$ cat config.mk
export PLATFORM = ihp-sg13g2
export DESIGN_NAME = transmission8_rr_sched
export DESIGN_NICKNAME = d
export VERILOG_FILES = /design/src/rtl/transmission8_rr_sched_pkg.sv /design/src/rtl/transmission8_rr_sched_rr_pick8.sv /design/src/rtl/transmission8_rr_sched.sv
export SDC_FILE = /design/constraint.sdc
export NUM_CORES = 1
export LEC_CHECK = 0
export BUFFER_PORTS_ARGS = -buffer_cell sg13g2_buf_2
export CAP_MARGIN = 10
export CORE_MARGIN = 20
export CORE_UTILIZATION = 60
export DETAILED_ROUTE_END_ITERATION = 7
export PLACE_DENSITY = 0.9
export SLEW_MARGIN = 5
export SYNTH_ARGS = -nofsm -noshare
export SYNTH_HDL_FRONTEND = slang
export SYNTH_SLANG_ARGS = --single-unit
$ cat constraint.sdc
create_clock -name clk -period 2.5 [get_ports clk]
set_input_delay 0.125 -clock clk [delete_from_list [all_inputs] [get_ports clk]]
set_output_delay 0.125 -clock clk [all_outputs]
set_load 0.01 [all_outputs]
$ cat src/rtl/transmission8_rr_sched_pkg.sv
`default_nettype none
// ============================================================================
//  Module      : transmission8_rr_sched_pkg
//  Description : Shared constants and types for the 8-channel round-robin
//                transmission scheduler.
//  Revision    : 1.0  - initial release
// ============================================================================
package transmission8_rr_sched_pkg;

    localparam int NUM_CH = 8;   // channels sharing the distributor
    localparam int SEL_W  = 3;   // width of the channel index (A,B,C)
    localparam int CNT_W  = 4;   // burst counter width, covers MAX_BURST up to 15

    // Scheduler state, encoded with an explicit one-bit width
    typedef enum logic [0:0] {
        IDLE  = 1'b0,
        GRANT = 1'b1
    } state_e;

endpackage : transmission8_rr_sched_pkg
`default_nettype wire

$ cat src/rtl/transmission8_rr_sched_rr_pick8.sv
`default_nettype none
// ============================================================================
//  Module      : rr_pick8
//  Description : Combinational round-robin picker. Rotates the request vector
//                so the pointer channel sits at bit 0, finds the lowest set
//                bit, then adds the pointer back (mod 8) to get the winner.
//  Revision    : 1.0  - initial release
// ============================================================================
module rr_pick8
    import transmission8_rr_sched_pkg::*;
(
    input  logic [NUM_CH-1:0] req_i,
    input  logic [SEL_W-1:0]  ptr_i,
    output logic              found_o,
    output logic [SEL_W-1:0]  idx_o
);

    logic [NUM_CH-1:0] w_rot;
    logic [SEL_W-1:0]  w_off;

    // Rotate requests so the highest-priority channel lands at bit 0
    always_comb begin
        w_rot = '0;
        for (int i = 0; i < NUM_CH; i++) begin
            w_rot[i] = req_i[ptr_i + SEL_W'(i)];
        end
    end

    // Priority-encode the rotated vector: lowest set bit wins
    always_comb begin
        w_off = '0;
        for (int i = NUM_CH - 1; i >= 0; i--) begin
            if (w_rot[i]) begin
                w_off = SEL_W'(i);
            end
        end
    end

    assign found_o = |w_rot;
    assign idx_o   = ptr_i + w_off;   // 3-bit sum wraps mod 8

endmodule : rr_pick8
`default_nettype wire

$ cat src/rtl/transmission8_rr_sched.sv
`default_nettype none
// ============================================================================
//  Module      : transmission8_rr_sched
//  Description : Round-robin scheduler in front of the 8-channel transmission
//                distributor. Grants one channel at a time, bounds each grant
//                to MAX_BURST cycles, and hands off back-to-back on release.
//                All outputs are registered.
//  Revision    : 1.0  - initial release
// ============================================================================
module transmission8_rr_sched
    import transmission8_rr_sched_pkg::*;
#(
    parameter int MAX_BURST = 4
)(
    input  logic              clk,
    input  logic              rst_n,
    input  logic [NUM_CH-1:0] iReq,
    output logic [SEL_W-1:0]  oSel,
    output logic [NUM_CH-1:0] oGrant,
    output logic              oBusy,
    output logic              oLast
);

    localparam logic [CNT_W-1:0] C_MAX = CNT_W'(MAX_BURST);

    state_e            state_q, state_d;
    logic [SEL_W-1:0]  ptr_q,   ptr_d;
    logic [CNT_W-1:0]  cnt_q,   cnt_d;
    logic [SEL_W-1:0]  sel_q,   sel_d;
    logic [NUM_CH-1:0] grant_q, grant_d;
    logic              busy_q,  busy_d;
    logic              last_q,  last_d;

    logic [SEL_W-1:0]  w_pick_ptr;
    logic              w_found;
    logic [SEL_W-1:0]  w_idx;

    // While granting, the picker searches from cur+1 so a finishing channel
    // is considered last; when idle it searches from the stored pointer.
    assign w_pick_ptr = (state_q == GRANT) ? (sel_q + SEL_W'(1)) : ptr_q;

    rr_pick8 u_pick (
        .req_i   (iReq),
        .ptr_i   (w_pick_ptr),
        .found_o (w_found),
        .idx_o   (w_idx)
    );

    // State, pointer, counter and registered outputs
    always_ff @(posedge clk or negedge rst_n) begin
        if (!rst_n) begin
            state_q <= IDLE;
            ptr_q   <= '0;
            cnt_q   <= '0;
            sel_q   <= '0;
            grant_q <= '0;
            busy_q  <= 1'b0;
            last_q  <= 1'b0;
        end else begin
            state_q <= state_d;
            ptr_q   <= ptr_d;
            cnt_q   <= cnt_d;
            sel_q   <= sel_d;
            grant_q <= grant_d;
            busy_q  <= busy_d;
            last_q  <= last_d;
        end
    end

    // Next-state: hold, burst-limited extend, or end-and-rearbitrate
    always_comb begin
        state_d = state_q;
        ptr_d   = ptr_q;
        cnt_d   = cnt_q;
        sel_d   = sel_q;
        case (state_q)
            IDLE: begin
                if (w_found) begin
                    state_d = GRANT;
                    sel_d   = w_idx;
                    cnt_d   = CNT_W'(1);
                end
            end
            GRANT: begin
                if (iReq[sel_q] && (cnt_q < C_MAX)) begin
                    cnt_d = cnt_q + CNT_W'(1);
                end else begin
                    ptr_d = sel_q + SEL_W'(1);
                    if (w_found) begin
                        sel_d = w_idx;
                        cnt_d = CNT_W'(1);
                    end else begin
                        state_d = IDLE;
                        cnt_d   = '0;
                    end
                end
            end
            default: begin
                state_d = IDLE;
            end
        endcase
    end

    // Output decode from the next state so outputs register alongside it
    always_comb begin
        busy_d  = (state_d == GRANT);
        grant_d = busy_d ? (NUM_CH'(1) << sel_d) : '0;
        last_d  = busy_d && (cnt_d == C_MAX);
    end

    assign oSel   = sel_q;
    assign oGrant = grant_q;
    assign oBusy  = busy_q;
    assign oLast  = last_q;

endmodule : transmission8_rr_sched
`default_nettype wire

==> results.cfg <==
[status]
outcome = finished clean

[floorplanning]
taps = 0
die-area_um2 = 13000
core_um2 = 5000
ios = 23
dieHeight_um = 114
die_w_um = 114
rows = 18
start_util_pct = 65.5

[timing]
finClkSkew_ns = 0.00356
tightest_slew_ns = 0.270
relSlewSlack_pct = 89.2
drv_fanout = 0
hold_viol_final = 0
min_period_ns = 2.34
clock.fmax_mhz = 427
worst_slack_ns = 0.159
slew_violations = 0
period_share_pct = 93.7
setup_viol = 0

[cts]
root_buffer = buf_4
ctsLongestPathBuffers = 2
path_clk_slew_ns = 0.04
clkSinkCount = 20
cts_buffers = 5
htreeDepth = 2
hold_buffers = 0
tritoncts = built
clock_latency_ns = 0.19

[critical_path]
crit_path_start_kind = flop
worstSetupPathType = reg2reg
crit_buf_inv = 4
cpMaxStageDelayCell = dfrbpq_1
cp.depth = 13
worst_setup_path_end_kind = flop
path_cells = buf_2 -> nand2b_2 -> nand2_2 -> buf_1 -> mux2_1 -> mux4_1 -> nand3_1 -> nor4_2 -> buf_1 -> nor2_1 -> a21oi_1 -> inv_1 -> nor3_1
slowest_delay_ns = 0.20
r2r_start = oSel[0]
worstRegToRegCells = 13
required_ns = 2.55
startpoint = oSel[0]
r2r-end = oGrant[0]
crit_fanout = 8
crit_family = simple AND/OR/NAND/NOR gates
path_common_cell = buf_1
cp.arrival_ns = 2.39
r2r_slack_ns = 0.16

[synth]
ys_seq_area_share_pct = 29.9
synth_area_um2 = 3270
syn_inst = 189
synth_seq_cells = 20
synth_nets = 199
ys_types = 36
synth.avg_cell_area_um2 = 17.3
synth-warning-count = 1
ys.flop_type = dfrbpq_1

[grt]
grt_pass1_wl_mm = 10.4
track_usage_pct = 7.15
grt_max_degree = 9
grt_pass1_vias = 1605
antenna_found_initial = 0
grt_overflow = 0

[drt]
drc_errors = 0
drt_iter0_drc = 119
firstDrtPassIters = 4
wl_per_cell_um = 29.0
metal3_length_mm = 2.51
wl_metal4_um = 499
vias_per_cell = 7.41
drt-metal2-wl_mm = 3.54
num_vias = 1675
final_antenna_net_count = 0
finalWirelength_mm = 6.55

[placement]
place_ws_ns = 0.132
globalplace.congestion = 0.521
hpwlAfterDp_mm = 5.33
port_buffers = 22

[hold_path]
hold_path.class = in2async

[cells_and_area]
fillers = 250
seq_area_um2 = 980
final_common_cell = buf_2
fin_nets = 238
drive_gt1_share_pct = 22.6
final_util_pct = 70.6
final_cell_mix = 24 x buf_2, 20 x dfrbpq_1, 16 x mux4_1
multi_input_comb_area_um2 = 2050
antennaDiodeCount = 0
layout-area-overhead-vs-synth_pct = 7.71

[run]
maxCapViolCount = 0
Yosys cell counts (6+ instances only):
library cell | number | area (µm²)
a21oi_1 | 11 | 99.8
and2_1 | 10 | 90.7
dfrbpq_1 | 20 | 980
inv_1 | 13 | 70.8
mux2_2 | 6 | 120
mux4_1 | 16 | 610
nand2_1 | 9 | 65.3
nand3_1 | 8 | 72.6
nor2_1 | 6 | 43.5
nor3_1 | 14 | 127
o21ai_1 | 14 | 127
cell type report:
class / count / share of cell area, %
multi-input cells: 147 / 58.2
flip-flops and latches: 20 / 27.8
repair buffers: 40 / 9.68
inverters: 14 / 2.32
clock buffers: 5 / 2.06
metrics by stage:
step / hold slack [ns] / instance area [µm²] / std cells / setup TNS (ns)
2_1_floorplan: 0.222 / 3270 / 189 / 0
5_1_grt: 0.177 / 3530 / 226 / -0.0416
3_5_place_dp: 0.280 / 3400 / 215 / 0
3_3_place_gp: 0.265 / 3400 / 215 / 0
6_report: 0.174 / 3530 / 226 / 0
4_1_cts: 0.172 / 3470 / 220 / 0
how the worst max path moves through the flow:
stage | end | slack, ns
floorplan | oGrant[1] | 0.39
global placement | oGrant[2] | 0.26
detailed placement | oGrant[0] | 0.13
CTS | oGrant[0] | 0.11
global route | oGrant[2] | -0.02
finish | oGrant[0] | 0.16
repair_timing:
action / CTS / global route
setup buffers: 0 / 6
gates resized for setup: 0 / 2
endpoints found under the setup margin: 0 / 8
state kept, by name, indices dropped and copies added, names as in the netlist:
register / flops
oSel: 3
oLast: 1
ptr_q: 3
oGrant: 8
oBusy: 1
cnt_q: 4
routing by layer:
| metal | global-route usage (%) | vias to the layer above | part of all wire (%) |
|---|---|---|---|
| Metal5 | 0 | - | 0 |
| Metal2 | 20.2 | 772 | 54 |
| Metal3 | 9.38 | 87 | 38 |
| Metal4 | 0.490 | 0 | 7.6 |
| Metal1 | - | 816 | - |
cells by family after synthesis:
group                     after synthesis  synth area share, %
muxes                                  27                 25.1
xor gates and xnor gates                3                 1.33
DFF                                    20                 29.9
AOI/OAI and AO/OA                      37                 11.7
buffers and inverters                  22                 7.48
and+or+nand+nor                        80                 24.4
Power is not shown: default switching activity piles up to over one toggle a cycle in this logic, so the estimate is an artifact.
